===== src/rtl/matrix_gen_3x3_8bit.sv =====
// 3x3 neighbourhood generator for an 8-bit pixel stream fed by an external two-line buffer.
// Produces a zero-padded window two cycles after each pixel strobe, with matching delayed syncs.
module matrix_gen_3x3_8bit (
   input  logic       clock,
   input  logic       rst_n,
   input  logic       per_frame_vsync,
   input  logic       per_frame_href,
   input  logic       per_frame_clken,
   input  logic [7:0] per_img_y,
   output logic       line_href,
   output logic       line_clken,
   output logic [7:0] line_shiftin,
   input  logic [7:0] taps0x,
   input  logic [7:0] taps1x,
   output logic       post_frame_vsync,
   output logic       post_frame_href,
   output logic       post_frame_clken,
   output logic [7:0] m11,
   output logic [7:0] m12,
   output logic [7:0] m13,
   output logic [7:0] m21,
   output logic [7:0] m22,
   output logic [7:0] m23,
   output logic [7:0] m31,
   output logic [7:0] m32,
   output logic [7:0] m33,
   output logic       matrix_interior
);

   localparam logic [10:0] COL_MAX = 11'd2047;

   logic [7:0]  y_d1;
   logic        clken_d1;
   logic        href_d1;
   logic        vsync_d1;
   logic [10:0] col_cnt;
   logic [1:0]  line_cnt;

   logic        vsync_rise;
   logic        href_fall;
   logic        left_edge;
   logic [7:0]  top_new;
   logic [7:0]  mid_new;

   assign line_href    = per_frame_href;
   assign line_clken   = per_frame_clken;
   assign line_shiftin = per_img_y;

   assign vsync_rise = per_frame_vsync & ~vsync_d1;
   assign href_fall  = href_d1 & ~per_frame_href;
   assign left_edge  = (col_cnt == 11'd0);

   // Rows above the frame top are masked to zero; line_cnt is the pre-increment value.
   always_comb begin
      top_new = 8'h00;
      mid_new = 8'h00;
      if (line_cnt == 2'd2) top_new = taps1x;
      if (line_cnt != 2'd0) mid_new = taps0x;
   end

   always_ff @(posedge clock) begin
      if (!rst_n) begin
         y_d1             <= 8'h00;
         clken_d1         <= 1'b0;
         href_d1          <= 1'b0;
         vsync_d1         <= 1'b0;
         post_frame_vsync <= 1'b0;
         post_frame_href  <= 1'b0;
         post_frame_clken <= 1'b0;
         col_cnt          <= 11'd0;
         line_cnt         <= 2'd0;
         m11              <= 8'h00;
         m12              <= 8'h00;
         m13              <= 8'h00;
         m21              <= 8'h00;
         m22              <= 8'h00;
         m23              <= 8'h00;
         m31              <= 8'h00;
         m32              <= 8'h00;
         m33              <= 8'h00;
         matrix_interior  <= 1'b0;
      end else begin
         y_d1             <= per_img_y;
         clken_d1         <= per_frame_clken;
         href_d1          <= per_frame_href;
         vsync_d1         <= per_frame_vsync;
         post_frame_vsync <= vsync_d1;
         post_frame_href  <= href_d1;
         post_frame_clken <= clken_d1;

         if (!href_d1) col_cnt <= 11'd0;
         else if (clken_d1 && (col_cnt != COL_MAX)) col_cnt <= col_cnt + 11'd1;

         // A frame start overrides a coincident end-of-line increment.
         if (vsync_rise) line_cnt <= 2'd0;
         else if (href_fall && (line_cnt != 2'd2)) line_cnt <= line_cnt + 2'd1;

         if (clken_d1) begin
            m11 <= left_edge ? 8'h00 : m12;
            m12 <= left_edge ? 8'h00 : m13;
            m13 <= top_new;
            m21 <= left_edge ? 8'h00 : m22;
            m22 <= left_edge ? 8'h00 : m23;
            m23 <= mid_new;
            m31 <= left_edge ? 8'h00 : m32;
            m32 <= left_edge ? 8'h00 : m33;
            m33 <= y_d1;
         end

         matrix_interior <= clken_d1 && (line_cnt == 2'd2) && (col_cnt >= 11'd2);
      end
   end

endmodule

===== config.mk =====
export PLATFORM = asap7
export DESIGN_NAME = matrix_gen_3x3_8bit
export DESIGN_NICKNAME = d
export VERILOG_FILES = /design/src/rtl/matrix_gen_3x3_8bit.sv
export SDC_FILE = /design/constraint.sdc
export NUM_CORES = 1
export LEC_CHECK = 0
export BUFFER_PORTS_ARGS = -buffer_cell BUFx2_ASAP7_75t_R
export CAP_MARGIN = 10
export CORE_UTILIZATION = 48
export CORNER = WC
export CTS_CLUSTER_DIAMETER = 50
export DETAILED_ROUTE_END_ITERATION = 8
export GPL_ROUTABILITY_DRIVEN = 0
export PLACE_DENSITY = 0.84
export SLEW_MARGIN = 20
export SYNTH_ARGS = -nofsm -noshare
export SYNTH_HDL_FRONTEND = slang
export SYNTH_SLANG_ARGS = --single-unit

===== constraint.sdc =====
# times in ps, capacitances in fF
create_clock -name clock -period 370 [get_ports clock]
set_input_delay 18.5 -clock clock [delete_from_list [all_inputs] [get_ports clock]]
set_output_delay 18.5 -clock clock [all_outputs]
set_load 5 [all_outputs]

===== asap7_excerpts/config.mk =====
# From asap7/config.mk (excerpt)
# The design's config.mk overrides what is set with ?=.
export DONT_USE_CELLS          = *x1p*_ASAP7* *xp*_ASAP7*
export DONT_USE_CELLS          += SDF* ICG*
export IO_PLACER_H             ?= M4
export IO_PLACER_V             ?= M5
export PLACE_DENSITY ?= 0.60
export MIN_ROUTING_LAYER       ?= M2
export MIN_CLK_ROUTING_LAYER   ?= M4
export MAX_ROUTING_LAYER       ?= M7

===== asap7_excerpts/tech.lef =====
# From asap7/lef/asap7_tech_1x_201209.lef (excerpt)
LAYER M1
  TYPE ROUTING ;
  DIRECTION VERTICAL ;
  PITCH 0.036 ;
  WIDTH 0.018 ;
END M1
LAYER M2
  TYPE ROUTING ;
  DIRECTION HORIZONTAL ;
  WIDTH 0.018 ;
  PITCH 0.045 0.036 ;
END M2
LAYER M3
  TYPE ROUTING ;
  DIRECTION VERTICAL ;
  PITCH 0.036 ;
  WIDTH 0.018 ;
END M3
LAYER M4
  TYPE ROUTING ;
  DIRECTION HORIZONTAL ;
  PITCH 0.048 ;
  WIDTH 0.024 ;
END M4
LAYER M5
  TYPE ROUTING ;
  DIRECTION VERTICAL ;
  PITCH 0.048 ;
  WIDTH 0.024 ;
END M5
LAYER M6
  TYPE ROUTING ;
  DIRECTION HORIZONTAL ;
  PITCH 0.064 ;
  WIDTH 0.032 ;
END M6
LAYER M7
  TYPE ROUTING ;
  DIRECTION VERTICAL ;
  PITCH 0.064 ;
  WIDTH 0.032 ;
  TYPE ROUTING ;
  DIRECTION VERTICAL ;
END M7
# From asap7/lef/asap7sc7p5t_28_R_1x_220121a.lef (excerpt)
SITE asap7sc7p5t
  CLASS CORE ;
  SIZE 0.054 BY 0.270 ;
END asap7sc7p5t

===== asap7_excerpts/setRC.tcl =====
# From asap7/setRC.tcl (excerpt)
# Resistance in kohm and capacitance in fF, per um of wire. Final timing uses extracted values instead.
set_layer_rc -layer M2 -resistance 4.62311E-02 -capacitance 1.84542E-01
set_layer_rc -layer M3 -resistance 3.63251E-02 -capacitance 1.53955E-01
set_layer_rc -layer M4 -resistance 2.03083E-02 -capacitance 1.89434E-01
set_layer_rc -layer M5 -resistance 1.93005E-02 -capacitance 1.71593E-01
set_layer_rc -layer M6 -resistance 1.18619E-02 -capacitance 1.76146E-01
set_layer_rc -layer M7 -resistance 1.25311E-02 -capacitance 1.47030E-01
set_wire_rc -signal -resistance 3.23151E-02 -capacitance 1.73323E-01
set_wire_rc -clock -resistance 5.13971E-02 -capacitance 1.44549E-01

===== asap7_excerpts/cells.lib =====
/* Excerpt of the cell library that the flow read, with its values unchanged. Cells: for some kinds
   of gate, the type with the most instances after synthesis (run 1). Some cells of the worst setup
   path after synthesis (run 1) are included. Some of that path's arcs have their delay table, with
   only the index points near the path's slews and loads. Where several tables fit an arc's edges,
   the slowest sets its delay; tables that set no delay on this path are left out. Units and nominal
   conditions, the same in each file, are given once. Everything else is left out. */
/* asap7/lib/NLDM/asap7sc7p5t_INVBUF_RVT_SS_nldm_220122.lib.gz */
library (asap7sc7p5t_INVBUF_RVT_SS_nldm_211120) {
  delay_model : table_lookup;
  capacitive_load_unit (1,ff);
  leakage_power_unit : "1pW";
  time_unit : "1ps";
  voltage_unit : "1V";
  input_threshold_pct_fall : 50;
  input_threshold_pct_rise : 50;
  nom_temperature : 100;
  nom_voltage : 0.63;
  output_threshold_pct_fall : 50;
  output_threshold_pct_rise : 50;
  slew_lower_threshold_pct_fall : 10;
  slew_lower_threshold_pct_rise : 10;
  slew_upper_threshold_pct_fall : 90;
  slew_upper_threshold_pct_rise : 90;
  operating_conditions (PVT_0P63V_100C) {
    process : 1;
    temperature : 100;
    voltage : 0.63;
  }
  lu_table_template (delay_template_7x7_x1) {
    variable_1 : input_net_transition;
    variable_2 : total_output_net_capacitance;
  }
  cell (BUFx2_ASAP7_75t_R) {
    area : 0.0729;
    leakage_power () {
      value : 1885.9;
    }
    pin (Y) {
      direction : output;
      function : "A";
    }
    pin (A) {
      direction : input;
      capacitance : 0.5065;
      rise_capacitance : 0.5065;
      fall_capacitance : 0.506375;
    }
  }
  cell (BUFx6f_ASAP7_75t_R) {
    area : 0.1458;
    pin (Y) {
      direction : output;
      function : "A";
      timing () {
        related_pin : "A";
        timing_sense : positive_unate;
        timing_type : combinational;
        cell_fall (delay_template_7x7_x1) {
          index_1 ("20, 40");
          index_2 ("2.88, 5.76");
          values ( \
            "28.8082, 32.1925", \
            "35.6888, 39.0962" \
          );
        }
      }
    }
    pin (A) {
      direction : input;
      capacitance : 1.11924;
      rise_capacitance : 1.11924;
      fall_capacitance : 1.11802;
    }
  }
  cell (INVx1_ASAP7_75t_R) {
    area : 0.04374;
    leakage_power () {
      value : 707.158;
    }
    pin (Y) {
      direction : output;
      function : "!A";
    }
    pin (A) {
      direction : input;
      capacitance : 0.578766;
      rise_capacitance : 0.578766;
      fall_capacitance : 0.578112;
    }
  }
}
/* asap7/lib/NLDM/asap7sc7p5t_OA_RVT_SS_nldm_211120.lib.gz */
library (asap7sc7p5t_OA_RVT_SS_nldm_211120) {
  lu_table_template (delay_template_7x7_x1) {
    variable_1 : input_net_transition;
    variable_2 : total_output_net_capacitance;
  }
  cell (OA211x2_ASAP7_75t_R) {
    area : 0.11664;
    pin (Y) {
      direction : output;
      function : "(A1 * B * C) + (A2 * B * C)";
      timing () {
        related_pin : "B";
        timing_sense : positive_unate;
        timing_type : combinational;
        when : "(A1 * !A2 * C)";
        cell_rise (delay_template_7x7_x1) {
          index_1 ("20, 40");
          index_2 ("1.44, 2.88");
          values ( \
            "42.9015, 49.4173", \
            "48.0849, 54.5806" \
          );
        }
      }
    }
    pin (A1) {
      direction : input;
      capacitance : 0.452518;
      rise_capacitance : 0.450054;
      fall_capacitance : 0.452518;
    }
    pin (A2) {
      direction : input;
      capacitance : 0.481403;
      rise_capacitance : 0.481403;
      fall_capacitance : 0.480953;
    }
    pin (B) {
      direction : input;
      capacitance : 0.364942;
      rise_capacitance : 0.364942;
      fall_capacitance : 0.359935;
    }
    pin (C) {
      direction : input;
      capacitance : 0.375156;
      rise_capacitance : 0.375156;
      fall_capacitance : 0.368269;
    }
  }
  cell (OAI21x1_ASAP7_75t_R) {
    area : 0.11664;
    pin (Y) {
      direction : output;
      function : "(!A1 * !A2) + (!B)";
      timing () {
        related_pin : "A2";
        timing_sense : negative_unate;
        timing_type : combinational;
        cell_rise (delay_template_7x7_x1) {
          index_1 ("10, 20, 40");
          index_2 ("0.72, 1.44, 2.88");
          values ( \
            "16.3733, 20.9956, 30.1969", \
            "18.913, 23.5581, 32.7193", \
            "23.016, 28.2691, 37.8724" \
          );
        }
      }
    }
    pin (A1) {
      direction : input;
      capacitance : 1.02824;
      rise_capacitance : 1.02824;
      fall_capacitance : 1.01848;
    }
    pin (A2) {
      direction : input;
      capacitance : 0.874367;
      rise_capacitance : 0.874367;
      fall_capacitance : 0.872499;
    }
    pin (B) {
      direction : input;
      capacitance : 1.16756;
      rise_capacitance : 1.16664;
      fall_capacitance : 1.16756;
    }
  }
  cell (OAI22x1_ASAP7_75t_R) {
    area : 0.1458;
    leakage_power () {
      value : 2409.13;
    }
    pin (Y) {
      direction : output;
      function : "(!A1 * !A2) + (!B1 * !B2)";
    }
    pin (A1) {
      direction : input;
      capacitance : 0.986373;
      rise_capacitance : 0.978498;
      fall_capacitance : 0.986373;
    }
    pin (A2) {
      direction : input;
      capacitance : 1.12479;
      rise_capacitance : 1.12479;
      fall_capacitance : 1.12278;
    }
    pin (B1) {
      direction : input;
      capacitance : 0.900174;
      rise_capacitance : 0.900174;
      fall_capacitance : 0.897666;
    }
    pin (B2) {
      direction : input;
      capacitance : 1.03847;
      rise_capacitance : 1.03847;
      fall_capacitance : 1.02743;
    }
  }
}
/* asap7/lib/NLDM/asap7sc7p5t_SEQ_RVT_SS_nldm_220123.lib */
library (asap7sc7p5t_SEQ_RVT_SS_nldm_220123) {
  lu_table_template (delay_template_7x7) {
    variable_1 : input_net_transition;
    variable_2 : total_output_net_capacitance;
  }
  cell (DFFHQNx1_ASAP7_75t_R) {
    area : 0.2916;
    leakage_power () {
      value : 3148.24;
    }
    pin (QN) {
      direction : output;
      function : "IQN";
      timing () {
        related_pin : "CLK";
        timing_sense : non_unate;
        timing_type : rising_edge;
        cell_fall (delay_template_7x7) {
          index_1 ("5, 10, 20");
          index_2 ("0.72, 1.44, 2.88");
          values ( \
            "68.9433, 77.2515, 90.3294", \
            "70.7562, 79.0601, 92.1511", \
            "74.375, 82.6789, 95.7604" \
          );
        }
      }
    }
    pin (CLK) {
      direction : input;
      capacitance : 0.446638;
      rise_capacitance : 0.446567;
      fall_capacitance : 0.446638;
    }
    pin (D) {
      direction : input;
      capacitance : 0.524726;
      rise_capacitance : 0.524726;
      fall_capacitance : 0.518657;
    }
    ff (IQN,IQNN) {
      clocked_on : "CLK";
      next_state : "!D";
    }
  }
}
/* asap7/lib/NLDM/asap7sc7p5t_SIMPLE_RVT_SS_nldm_211120.lib.gz */
library (asap7sc7p5t_SIMPLE_RVT_SS_nldm_211120) {
  lu_table_template (delay_template_7x7_x1) {
    variable_1 : input_net_transition;
    variable_2 : total_output_net_capacitance;
  }
  cell (OR3x1_ASAP7_75t_R) {
    area : 0.08748;
    pin (Y) {
      direction : output;
      function : "(A) + (B) + (C)";
      timing () {
        related_pin : "C";
        timing_sense : positive_unate;
        timing_type : combinational;
        cell_fall (delay_template_7x7_x1) {
          index_1 ("10, 20, 40");
          index_2 ("0.72, 1.44, 2.88");
          values ( \
            "44.2832, 49.8127, 58.8612", \
            "46.2898, 51.8108, 60.8392", \
            "49.9615, 55.4759, 64.4735" \
          );
        }
      }
    }
    pin (A) {
      direction : input;
      capacitance : 0.549179;
      rise_capacitance : 0.549179;
      fall_capacitance : 0.548439;
    }
    pin (B) {
      direction : input;
      capacitance : 0.510903;
      rise_capacitance : 0.504309;
      fall_capacitance : 0.510903;
    }
    pin (C) {
      direction : input;
      capacitance : 0.511424;
      rise_capacitance : 0.50249;
      fall_capacitance : 0.511424;
    }
  }
  cell (OR5x1_ASAP7_75t_R) {
    area : 0.11664;
    pin (Y) {
      direction : output;
      function : "(A) + (B) + (C) + (D) + (E)";
      timing () {
        related_pin : "B";
        timing_sense : positive_unate;
        timing_type : combinational;
        cell_fall (delay_template_7x7_x1) {
          index_1 ("10, 20");
          index_2 ("0.72, 1.44");
          values ( \
            "64.3206, 71.3741", \
            "66.0854, 73.1558" \
          );
        }
      }
    }
    pin (A) {
      direction : input;
      capacitance : 0.483058;
      rise_capacitance : 0.483058;
      fall_capacitance : 0.480976;
    }
    pin (B) {
      direction : input;
      capacitance : 0.434739;
      rise_capacitance : 0.428503;
      fall_capacitance : 0.434739;
    }
    pin (C) {
      direction : input;
      capacitance : 0.433194;
      rise_capacitance : 0.425076;
      fall_capacitance : 0.433194;
    }
    pin (D) {
      direction : input;
      capacitance : 0.434474;
      rise_capacitance : 0.424912;
      fall_capacitance : 0.434474;
    }
    pin (E) {
      direction : input;
      capacitance : 0.47167;
      rise_capacitance : 0.461119;
      fall_capacitance : 0.47167;
    }
  }
}

== The excerpt's cells in the synthesized netlist (run 1) ==
{| class="wikitable"
|+ Cells by type
! cell !! count !! area of all instances (µm²)
|-
| DFFHQNx1 || 100 || 29.160
|-
| INVx1 || 87 || 3.805
|-
| BUFx2 || 48 || 3.499
|-
| OAI22x1 || 47 || 6.853
|-
| OA211x2 || 16 || 1.866
|-
| OR3x1 || 8 || 0.700
|-
| OAI21x1 || 7 || 0.816
|-
| BUFx6f || 6 || 0.875
|-
| OR5x1 || 3 || 0.350
|-
| other types (18) || 85 || 8.077
|-
| total || 407 || 56.002
|}

== Cell delays on the worst setup path before layout (run 1) ==
No wires, ideal clock.

* Path type: register to register
* Clock arrival at the launching flip-flop: 0.0 ps

{| class="wikitable"
|+ Arcs
! cell !! arc !! transitions !! input slew (ps) !! load (fF) !! cell delay (ps) !! output arrival (ps)
|-
| DFFHQNx1 || CLK->QN || rise->fall || 0.0 || 1.12 || 71.7 || 71.7
|-
| BUFx6f || A->Y || fall->fall || 35.8 || 4.86 || 36.6 || 108.3
|-
| OR5x1 || B->Y || fall->fall || 16.0 || 1.12 || 69.3 || 177.6
|-
| BUFx6f || A->Y || fall->fall || 31.0 || 5.54 || 35.7 || 213.3
|-
| OR3x1 || C->Y || fall->fall || 17.0 || 1.35 || 50.5 || 263.9
|-
| OAI21x1 || A2->Y || fall->rise || 26.5 || 0.36 || 17.9 || 281.7
|-
| OA211x2 || B->Y || rise->rise || 30.5 || 1.12 || 44.2 || 325.9
|-
| BUFx6f || A->Y || rise->rise || 22.0 || 0.52 || 23.7 || 349.6
|}

* Arrival time: 349.6 ps
* Required time: 343.1 ps
* Path slack: -6.4 ps

==> results of run 1 <==
## report_power, final
part           total (W)  internal [W]  switching (W)
clock network   0.000181     0.0000942      0.0000862
logic          0.0000395     0.0000180      0.0000208
registers       0.000255      0.000253     0.00000197
total           0.000475      0.000365       0.000109
## routing by layer
layer / routed length, µm / track usage [%]
M7: 0 / 0
M6: 0 / 0
M4: 114 / 2.72
M3: 544 / 17.4
M5: 48 / 3.29
M2: 415 / 17.7
## worst min-delay path, delay by kind of cell
kind	cells	cell delay, ps
AND/OR/NAND/NOR	1	30
buffers and inverters	3	89
## state kept, by name (all words and copies together), names as in the netlist
register / cells
post_frame_vsync: 1
clken_d1: 1
m23: 8
m32: 8
m33: 8
line_cnt: 2
m31: 8
matrix_interior: 1
post_frame_clken: 1
col_cnt: 11
m13: 8
m12: 8
m22: 8
y_d1: 8
post_frame_href: 1
href_d1: 1
vsync_d1: 1
m21: 8
m11: 8
## final timing paths
| check | depth (start not counted) | startpoint | to | slack, ps |
|---|---|---|---|---|
| hold reg to reg | 1 | m23[2]$_SDFFE_PN0P_ | m22[2]$_SDFFE_PN0P_ | 71 |
| setup reg to reg | 4 | col_cnt[1]$_SDFFE_PN0P_ | col_cnt[7]$_SDFFE_PN0P_ | 9 |
| hold / removal | 4 | per_frame_href | href_d1$_SDFF_PN0_ | 14 |
| setup / recovery | 4 | col_cnt[1]$_SDFFE_PN0P_ | col_cnt[7]$_SDFFE_PN0P_ | 9 |
## cells by family (layout without fill, tap and decap cells)
kind of cell	count (synthesis)	after routing	share of synthesized area, %
xor+xnor	1	1	0.286
compound gates	90	90	20.7
flops	100	100	52.1
buf+inv	144	312	15.1
simple gates	72	72	11.8
## repair_timing
item,in CTS,in global routing
setup buffers,0,2
endpoints found under the setup margin,0,12
endpoints found under the hold margin,31,2
hold buffers,66,2
gates resized for setup,0,2
## stage by stage
| stage | std cells | utilization [%] |
|---|---|---|
| final | 653 | 63.4 |
| after global routing | 653 | 63.4 |
| after CTS | 649 | 63.1 |
| after detailed placement | 567 | 56.5 |
| after global placement | 567 | 56.5 |
| after floorplan | 407 | - |
## layout by cell type (no fill, tap or decap)
cell and instances:
BUFx2 201, DFFHQNx1 100, INVx1 87, OAI22x1 47, AND2x2 21, NAND2x1 16
OA211x2 16, AND3x1 10, AO32x1 9, BUFx4 9, OR3x1 8, AO21x1 8
OAI21x1 7, BUFx3 4, OR5x1 3, AND4x1 3, OR2x2 2, NOR2x1 2
OR4x1 2, AND3x2 2, AOI21x1 2, BUFx24 2, BUFx6f 2, INVx2 1
OR2x4 1, OR4x2 1, NOR3x1 1, AO21x2 1, XNOR2x2 1, CKINVDCx5p33 1
INVx5 1, INVx6 1, BUFx4f 1, BUFx10 1, BUFx5 1
## final cells by class
class | instances | area (µm²)
Fill cell | 498 | 41.4
Sequential cell | 100 | 29.2
Multi-Input combinational cell | 163 | 18.4
Timing Repair Buffer | 208 | 15.4
Inverter | 88 | 3.86
Tap cell | 78 | 2.27
Clock buffer | 13 | 2.11
Clock inverter | 3 | 0.539
==> run_results.csv, run 1 <==
group,metric,value,unit
run_status,status,"completed",
route,first_pass_iters,3,
final_layout,postLayoutCellArea,71.8,µm²
timing,setup_tns,0,ps
clock_tree,clockBufferDepth,2,
route,drt_wl_total,1120,µm
synth,synth_area_leaders,"DFFHQNx1, OAI22x1, INVx1",
power_and_ir_drop,p_per_area,6620,mW/mm²
global_route,grt_max_degree,33,
clock_tree,root_buffer,"BUFx4",
setup_path,critPathCaptureType,"flip-flop",
floorplanning,io_pins,115,
floorplanning,coreArea,113,µm²
synth,yosysMostFrequentCell,"DFFHQNx1",
timing,setup_violations,0,
place,pre_cts_ws,9.52,ps
final_layout,final_nets,599,
timing,fin_skew,7.33,ps
synth,syn-num-nets,436,
timing,fin_ws,9.33,ps
place,dpl.hpwl,804,µm
timing,slew_violations,0,
global_route,grt_pass1_wl,1820,µm
synth,synth_area,56.0,µm²
timing,worstMarginPinSlew,109,ps
route,drt_iter0_markers,115,
job,cap_violations,0,
timing,fin_crit_sh,97.5,%
synth,synth_seq_cells,100,
route,viasPerCell,6.24,
timing,timing.hold.ws,14.1,ps
hold_path,hp-class,"primary input to flip-flop",
power_and_ir_drop,ir_worst_vdd,3.69,mV
route,vias,4077,
synth,synth_ff_type,"DFFHQNx1",
final_layout,antenna_cells,0,
setup_path,crit_family,"simple AND/OR/NAND/NOR gates",
floorplanning,rows,39,
floorplanning,dieWidth,12.8,µm
synth,synthArstFlopShare,0,%
floorplanning,die_y,12.8,µm
final_layout,area_delta_synth_final,28.1,%
final_layout,drive_above_1_share,47.0,%
clock_tree,path_clk_slew,47,ps
setup_path,path_max_fanout,6,
route,drc,0,
clock_tree,clk_latency,96,ps
timing,fmax,2770,MHz
setup_path,cpPeakStageDelay,101,ps
synth,netlist.area_leader.share,52.1,%
setup_path,start_kind,"flip-flop",
floorplanning,initial_core_util,49.5,%
route,ant_nets,0,
global_route,track_usage,8.43,%
clock_tree,cts_tree,"done",
setup_path,path_class,"flip-flop to flip-flop",
global_route,grt-ovfl-total,0,
synth,synth_cells,407,
timing,final.min_clock_period,361,ps
clock_tree,h-tree-depth,3,
setup_path,cp.buffers_inverters,0,
global_route,grt_pass1_vias,4025,
setup_path,arrival,440,ps
setup_path,critPathSlowestCell,"OR5x1",
timing,finalHoldViolCount,0,
place,port_buffers,114,
setup_path,crit_required,449,ps
route,routedWlPerCell,1.72,µm
timing,relSlewSlack,66.0,%
floorplanning,dieArea,164,µm²
setup_path,path_cells,"OR5x1 > OR4x1 > OAI21x1 > AND3x2",
power_and_ir_drop,p_leak,977,nW
clock_tree,clock-sinks,100,
place,placed_area,64.0,µm²
power_and_ir_drop,finalPower,0.000475,W
synth,ys_warn_count,1,
synth,synthTopCellsByCount,"DFFHQNx1, INVx1, BUFx2",
clock_tree,cts_made_buffers,9,
synth,yosysSeqAreaShare,52.1,%
synth,avgSynthCellArea,0.138,µm²
synth,synth_area_leader_cell,"DFFHQNx1",
synth,yosysUniqueCellTypes,27,
Power figures use the tool's default switching activity.
==> inputs of run 2 (changes only) <==
- CAP_MARGIN: 10 -> default
- CORE_ASPECT_RATIO: default -> 1.25
==> run 2 against run 1 <==
Net effect: sequential share of layout area up 0.40 points; global-route usage down 0.42 points; core utilization decreased by 1.2 points; highest routed layer unchanged; cell count increased by 0.46%; final area is 0.98% lower; critical endpoint is now m11[1]$_SDFFE_PN0P_; largest power group unchanged.
==> run_results.csv, run 2 (synthesis gave the netlist of run 1 again) <==
group,metric,value,unit
power_and_ir_drop,ir_worst_vdd,2.77,mV
place,dpl.hpwl,769,µm
setup_path,critPathCaptureType,"flip-flop",
setup_path,path_class,"flip-flop to flip-flop",
final_layout,regMostFlops,"col_cnt",
setup_path,path_common_cell,"AND4x1",
route,ant_nets,0,
route,first_pass_iters,4,
global_route,m2_usage,16.1,%
clock_tree,clk_latency,95,ps
job,cap_violations,0,
global_route,grt-ovfl-total,0,
setup_path,r2r-start,"col_cnt[2]$_SDFFE_PN0P_",
setup_path,start_kind,"flip-flop",
final_layout,drive_above_1_share,46.1,%
clock_tree,cts_tree,"done",
setup_path,reg2reg_depth,5,
clock_tree,clock-sinks,100,
clock_tree,cts_made_buffers,9,
power_and_ir_drop,switching_power,0.000105,W
setup_path,arrival,453,ps
final_layout,final_nets,592,
timing,relSlewSlack,45.9,%
route,dr_wl_m3,531,µm
timing,fin_crit_sh,98.7,%
place,pre_cts_ws,8.08,ps
setup_path,r2r_end,"m11[1]$_SDFFE_PN0P_",
power_and_ir_drop,p_per_area,6470,mW/mm²
power_and_ir_drop,p_int,0.000354,W
route,drt_wl_total,1070,µm
setup_path,crit_start,"col_cnt[2]$_SDFFE_PN0P_",
setup_path,endpoint,"m11[1]$_SDFFE_PN0P_",
global_route,grt_pass1_wl,1720,µm
timing,fmax,2740,MHz
global_route,use_m4,3.49,%
hold_path,holdCritStartpoint,"per_frame_vsync",
route,viasPerCell,6.00,
setup_path,path_cells,"AND4x1 > AND4x1 > AO21x2 > BUFx3 > OAI22x1",
route,vias,3937,
final_layout,antenna_cells,0,
power_and_ir_drop,p_comb_share,8.2,%
timing,final.min_clock_period,365,ps
floorplanning,die_y,14.1,µm
floorplanning,dieWidth,11.7,µm
timing,fin_ws,4.74,ps
clock_tree,h-tree-depth,3,
global_route,grt_max_degree,48,
final_layout,mostFrequentLayoutCells,"BUFx2, DFFHQNx1, INVx1",
route,routedWlPerCell,1.62,µm
timing,timing.hold.ws,4.87,ps
clock_tree,path_clk_slew,42,ps
timing,fin_skew,7.19,ps
final_layout,largest_reg_flops,11,
global_route,busiest_layer,"M3",
power_and_ir_drop,sw_frac_of_total,22.8,%
clock_tree,clockBufferDepth,2,
final_layout,final_common_cell,"BUFx2",
floorplanning,rows,44,
place,dp.cells,573,
run_status,status,"completed",
floorplanning,initial_core_util,49.0,%
global_route,use_m3,16.5,%
power_and_ir_drop,p_leak,962,nW
setup_path,path_max_fanout,10,
power_and_ir_drop,clkPwrFrac,36.2,%
route,m2_length,361,µm
timing,setup_violations,0,
setup_path,critPathSlowestCell,"DFFHQNx1",
route,drc,0,
timing,finalHoldViolCount,0,
timing,worstMarginPinSlew,173,ps
setup_path,crit_required,457,ps
setup_path,cpPeakStageDelay,106,ps
setup_path,rrSetupSlack,5,ps
final_layout,nFillCells,564,
floorplanning,coreArea,114,µm²
route,drt_iter0_markers,138,
global_route,grt_pass1_vias,3846,
timing,rsz0062_at_grt,"yes",
floorplanning,io_pins,115,
power_and_ir_drop,seq_power_share,55.5,%
place,port_buffers,114,
final_layout,area_delta_synth_final,26.9,%
hold_path,hp-class,"primary input to flip-flop",
timing,slew_violations,0,
clock_tree,root_buffer,"BUFx4",
floorplanning,dieArea,164,µm²
global_route,track_usage,8.01,%
route,m4_length,119,µm
final_layout,layout.cells.non_filler,656,
==> run 2: cell types whose count changed in the layout (fill, tap and decap cells not counted) <==
cell / before / now
BUFx2: 201 / 194
BUFx4f: 1 / 2
BUFx5: 1 / 0
BUFx24: 2 / 1
BUFx10: 1 / 2
AND3x2: 2 / 1
AND3x1: 10 / 11
CKINVDCx5p33: 1 / 0
BUFx3: 4 / 5
==> run 2: repair_timing <==
item | CTS | global route
resized for setup | 0 | 1
endpoints found under the hold margin | 34 | 6
setup buffers | 0 | 1
hold buffers | 60 | 6
endpoints found under the setup margin | 0 | 23
==> run 2: how the worst min path moves through the flow <==
stage | end | slack, ps | cells after the start
floorplan | clken_d1$_SDFF_PN0_ | 28 | 1
global placement | m13[7]$_SDFFE_PN0P_ | 56 | 2
detailed placement | y_d1[5]$_SDFF_PN0_ | 56 | 2
CTS | m13[3]$_SDFFE_PN0P_ | 0.7 | 4
global route | line_cnt[0]$_SDFFE_PP0P_ | 1 | 5
finish | line_cnt[0]$_SDFFE_PP0P_ | 5 | 5
==> run 2: per-layer routing <==
layer	vias to the layer above	share of wire (%)
M7	-	0
M6	0	0
M5	0	5.1
M4	67	11
M3	246	50
M2	2019	34
M1	1605	-
==> run 2: power by group through the flow <==
| stage | Sequential (W) | Clock [W] | Combinational [W] |
|---|---|---|---|
| 6_report | 0.000255 | 0.000167 | 0.0000379 |
| 2_1_floorplan | 0.000266 | 0 | 0.0000229 |
| 4_1_cts | 0.000255 | 0.000168 | 0.0000372 |
| 3_5_place_dp | 0.000266 | 0 | 0.0000294 |
| 3_3_place_gp | 0.000266 | 0 | 0.0000292 |
| 5_1_grt | 0.000255 | 0.000175 | 0.0000398 |
==> run 2: area by class of cell <==
class | instances | area, µm² | share of cell area, %
multi-input combinational | 163 | 18.4 | 25.9
timing repair buffer | 201 | 14.9 | 20.9
clock buffer | 14 | 2.00 | 2.81
sequential | 100 | 29.2 | 41.0
tap | 88 | 2.57 | 3.61
clock inverter | 2 | 0.219 | 0.308
inverter | 88 | 3.86 | 5.44
==> run 2: through the flow <==
stage | utilization, % | cell area (µm²) | setup TNS, ps | power (W)
2_1_floorplan | - | 56.0 | -0.0906 | 0.000289
3_3_place_gp | 56.0 | 63.9 | 0 | 0.000295
3_5_place_dp | 56.0 | 63.9 | 0 | 0.000296
4_1_cts | 61.8 | 70.5 | 0 | 0.000461
5_1_grt | 62.2 | 71.1 | -53.1 | 0.000470
6_report | 62.2 | 71.1 | 0 | 0.000460
==> run 2: critical path: cells and delay by family (launching register included) <==
family,cells,cell delay [ps]
buffers and inverters,1,62
DFF,1,106
AOI/OAI and AO/OA,2,82
and+or+nand+nor,2,106
==> inputs of run 3 (changes only) <==
- CELL_PAD_IN_SITES_DETAIL_PLACEMENT: default -> 0
- CELL_PAD_IN_SITES_GLOBAL_PLACEMENT: default -> 1
- CORE_UTILIZATION: 48 -> 38
- PLACE_DENSITY: 0.84 -> 0.85
==> run 3 against run 2 <==
Net effect: sequential share of layout area decreased by 0.33 points; sequential power hardly changed; largest cell class unchanged; core utilization decreased by 12 points; hold slack improved by 11 ps; critical endpoint is now col_cnt[7]$_SDFFE_PN0P_; largest power group unchanged.
==> run_results.csv, run 3 (synthesis gave the netlist of run 1 again) <==
group,metric,value,unit
route,m4_length,118,µm
run_status,status,"completed",
clock_tree,clk_latency,96,ps
clock_tree,h-tree-depth,3,
timing,fin_ws,12.7,ps
final_layout,multiInputGateArea,18.4,µm²
final_layout,drive_above_1_share,46.3,%
floorplanning,coreArea,143,µm²
global_route,grt_max_degree,43,
setup_path,crit_start,"clken_d1$_SDFF_PN0_",
route,ant_nets,0,
timing,fin_crit_sh,96.6,%
floorplanning,io_pins,115,
floorplanning,rows,49,
power_and_ir_drop,finalPower,0.000474,W
timing,setup_violations,0,
route,m2_length,407,µm
clock_tree,cts_made_buffers,9,
final_layout,final_common_cell,"BUFx2",
floorplanning,initial_core_util,39.2,%
clock_tree,root_buffer,"BUFx4",
clock_tree,clockBufferDepth,2,
global_route,grt-ovfl-total,0,
final_layout,postLayoutCellArea,71.6,µm²
power_and_ir_drop,p_per_area,6610,mW/mm²
timing,relSlewSlack,59.0,%
clock_tree,cts_tree,"done",
setup_path,critPathCaptureType,"flip-flop",
timing,worstMarginPinSlew,131,ps
route,vias,3885,
timing,final.min_clock_period,357,ps
place,placed_area,64.3,µm²
final_layout,largest_reg_flops,11,
route,viasPerCell,5.83,
global_route,grt_pass1_wl,1790,µm
setup_path,start_kind,"flip-flop",
place,dpl.hpwl,801,µm
setup_path,path_max_fanout,5,
timing,setup_tns,0,ps
timing,finalHoldViolCount,0,
setup_path,endpoint,"col_cnt[7]$_SDFFE_PN0P_",
floorplanning,dieArea,200,µm²
job,cap_violations,0,
final_layout,seqCellArea,29.2,µm²
setup_path,r2r_end,"col_cnt[7]$_SDFFE_PN0P_",
route,drt_wl_total,1090,µm
setup_path,path_class,"flip-flop to flip-flop",
setup_path,rrSetupSlack,13,ps
global_route,track_usage,6.83,%
final_layout,antenna_cells,0,
clock_tree,path_clk_slew,45,ps
power_and_ir_drop,p_leak,975,nW
hold_path,hp-class,"primary input to flip-flop",
timing,rsz0062_at_grt,"no",
clock_tree,clock-sinks,100,
setup_path,crit_required,444,ps
final_layout,regMostFlops,"col_cnt",
timing,slew_violations,0,
final_layout,mostFrequentLayoutCells,"BUFx2, DFFHQNx1, INVx1",
floorplanning,die_y,15.6,µm
global_route,grt_pass1_vias,3935,
timing,fin_skew,8.25,ps
setup_path,arrival,431,ps
final_layout,nFillCells,742,
route,drt_iter0_markers,55,
power_and_ir_drop,ir_worst_vdd,3.20,mV
timing,fmax,2800,MHz
final_layout,final_nets,592,
setup_path,reg2reg_depth,4,
route,routedWlPerCell,1.64,µm
final_layout,area_delta_synth_final,27.9,%
place,port_buffers,114,
place,pre_cts_ws,17.2,ps
setup_path,r2r-start,"clken_d1$_SDFF_PN0_",
route,dr_wl_m3,516,µm
route,first_pass_iters,2,
floorplanning,dieWidth,12.9,µm
hold_path,holdPathStages,3,
route,drc,0,
[run 3: where the power goes]
group	internal (W)	switching, W
sequential	0.000253	0.00000209
clock	0.0000990	0.0000817
combinational	0.0000168	0.0000202
[run 3: final cells by class]
class / count / share of cell area [%]
timing repair buffer: 201 / 20.8
tap: 98 / 3.99
sequential: 100 / 40.7
clock inverter: 2 / 0.265
multi-input combinational: 163 / 25.7
inverter: 88 / 5.39
clock buffer: 14 / 3.17
[run 3: critical path, stage by stage (launching register included)]
cell	delay, ps
DFFHQNx1	103
OR5x1	89
OR4x1	75
OAI21x1	22
AND3x2	44
[run 3: worst min path at each step]
stage	slack, ps	to	startpoint
4_1_cts	0.2	y_d1[0]$_SDFF_PN0_	per_img_y[0]
2_1_floorplan	28	clken_d1$_SDFF_PN0_	per_frame_clken
3_3_place_gp	56	y_d1[0]$_SDFF_PN0_	per_img_y[0]
6_report	16	m23[6]$_SDFFE_PN0P_	rst_n
3_5_place_dp	56	m13[5]$_SDFFE_PN0P_	taps1x[5]
5_1_grt	12	m23[7]$_SDFFE_PN0P_	rst_n
[run 3: routing by layer]
metal / share of wire [%] / track usage (%)
M2: 37 / 14.3
M7: 0 / 0
M3: 47 / 13.2
M4: 11 / 3.50
M5: 4.4 / 2.52
M6: 0 / 0
[run 3: what timing repair did]
item	4_1_cts	5_1_grt
setup buffers	0	1
hold buffers	62	3
gates resized for setup	0	2
setup endpoints to repair	0	29
hold endpoints to repair	31	3
[run 3: per-stage QoR]
stage | hold slack, ps | cells | util, %
global placement | 55.7 | 584 | 45.0
floorplan | 28.1 | 407 | -
global route | 12.1 | 666 | 50.1
detailed placement | 55.8 | 584 | 45.0
CTS | 0.230 | 662 | 49.9
finish | 15.8 | 666 | 50.1
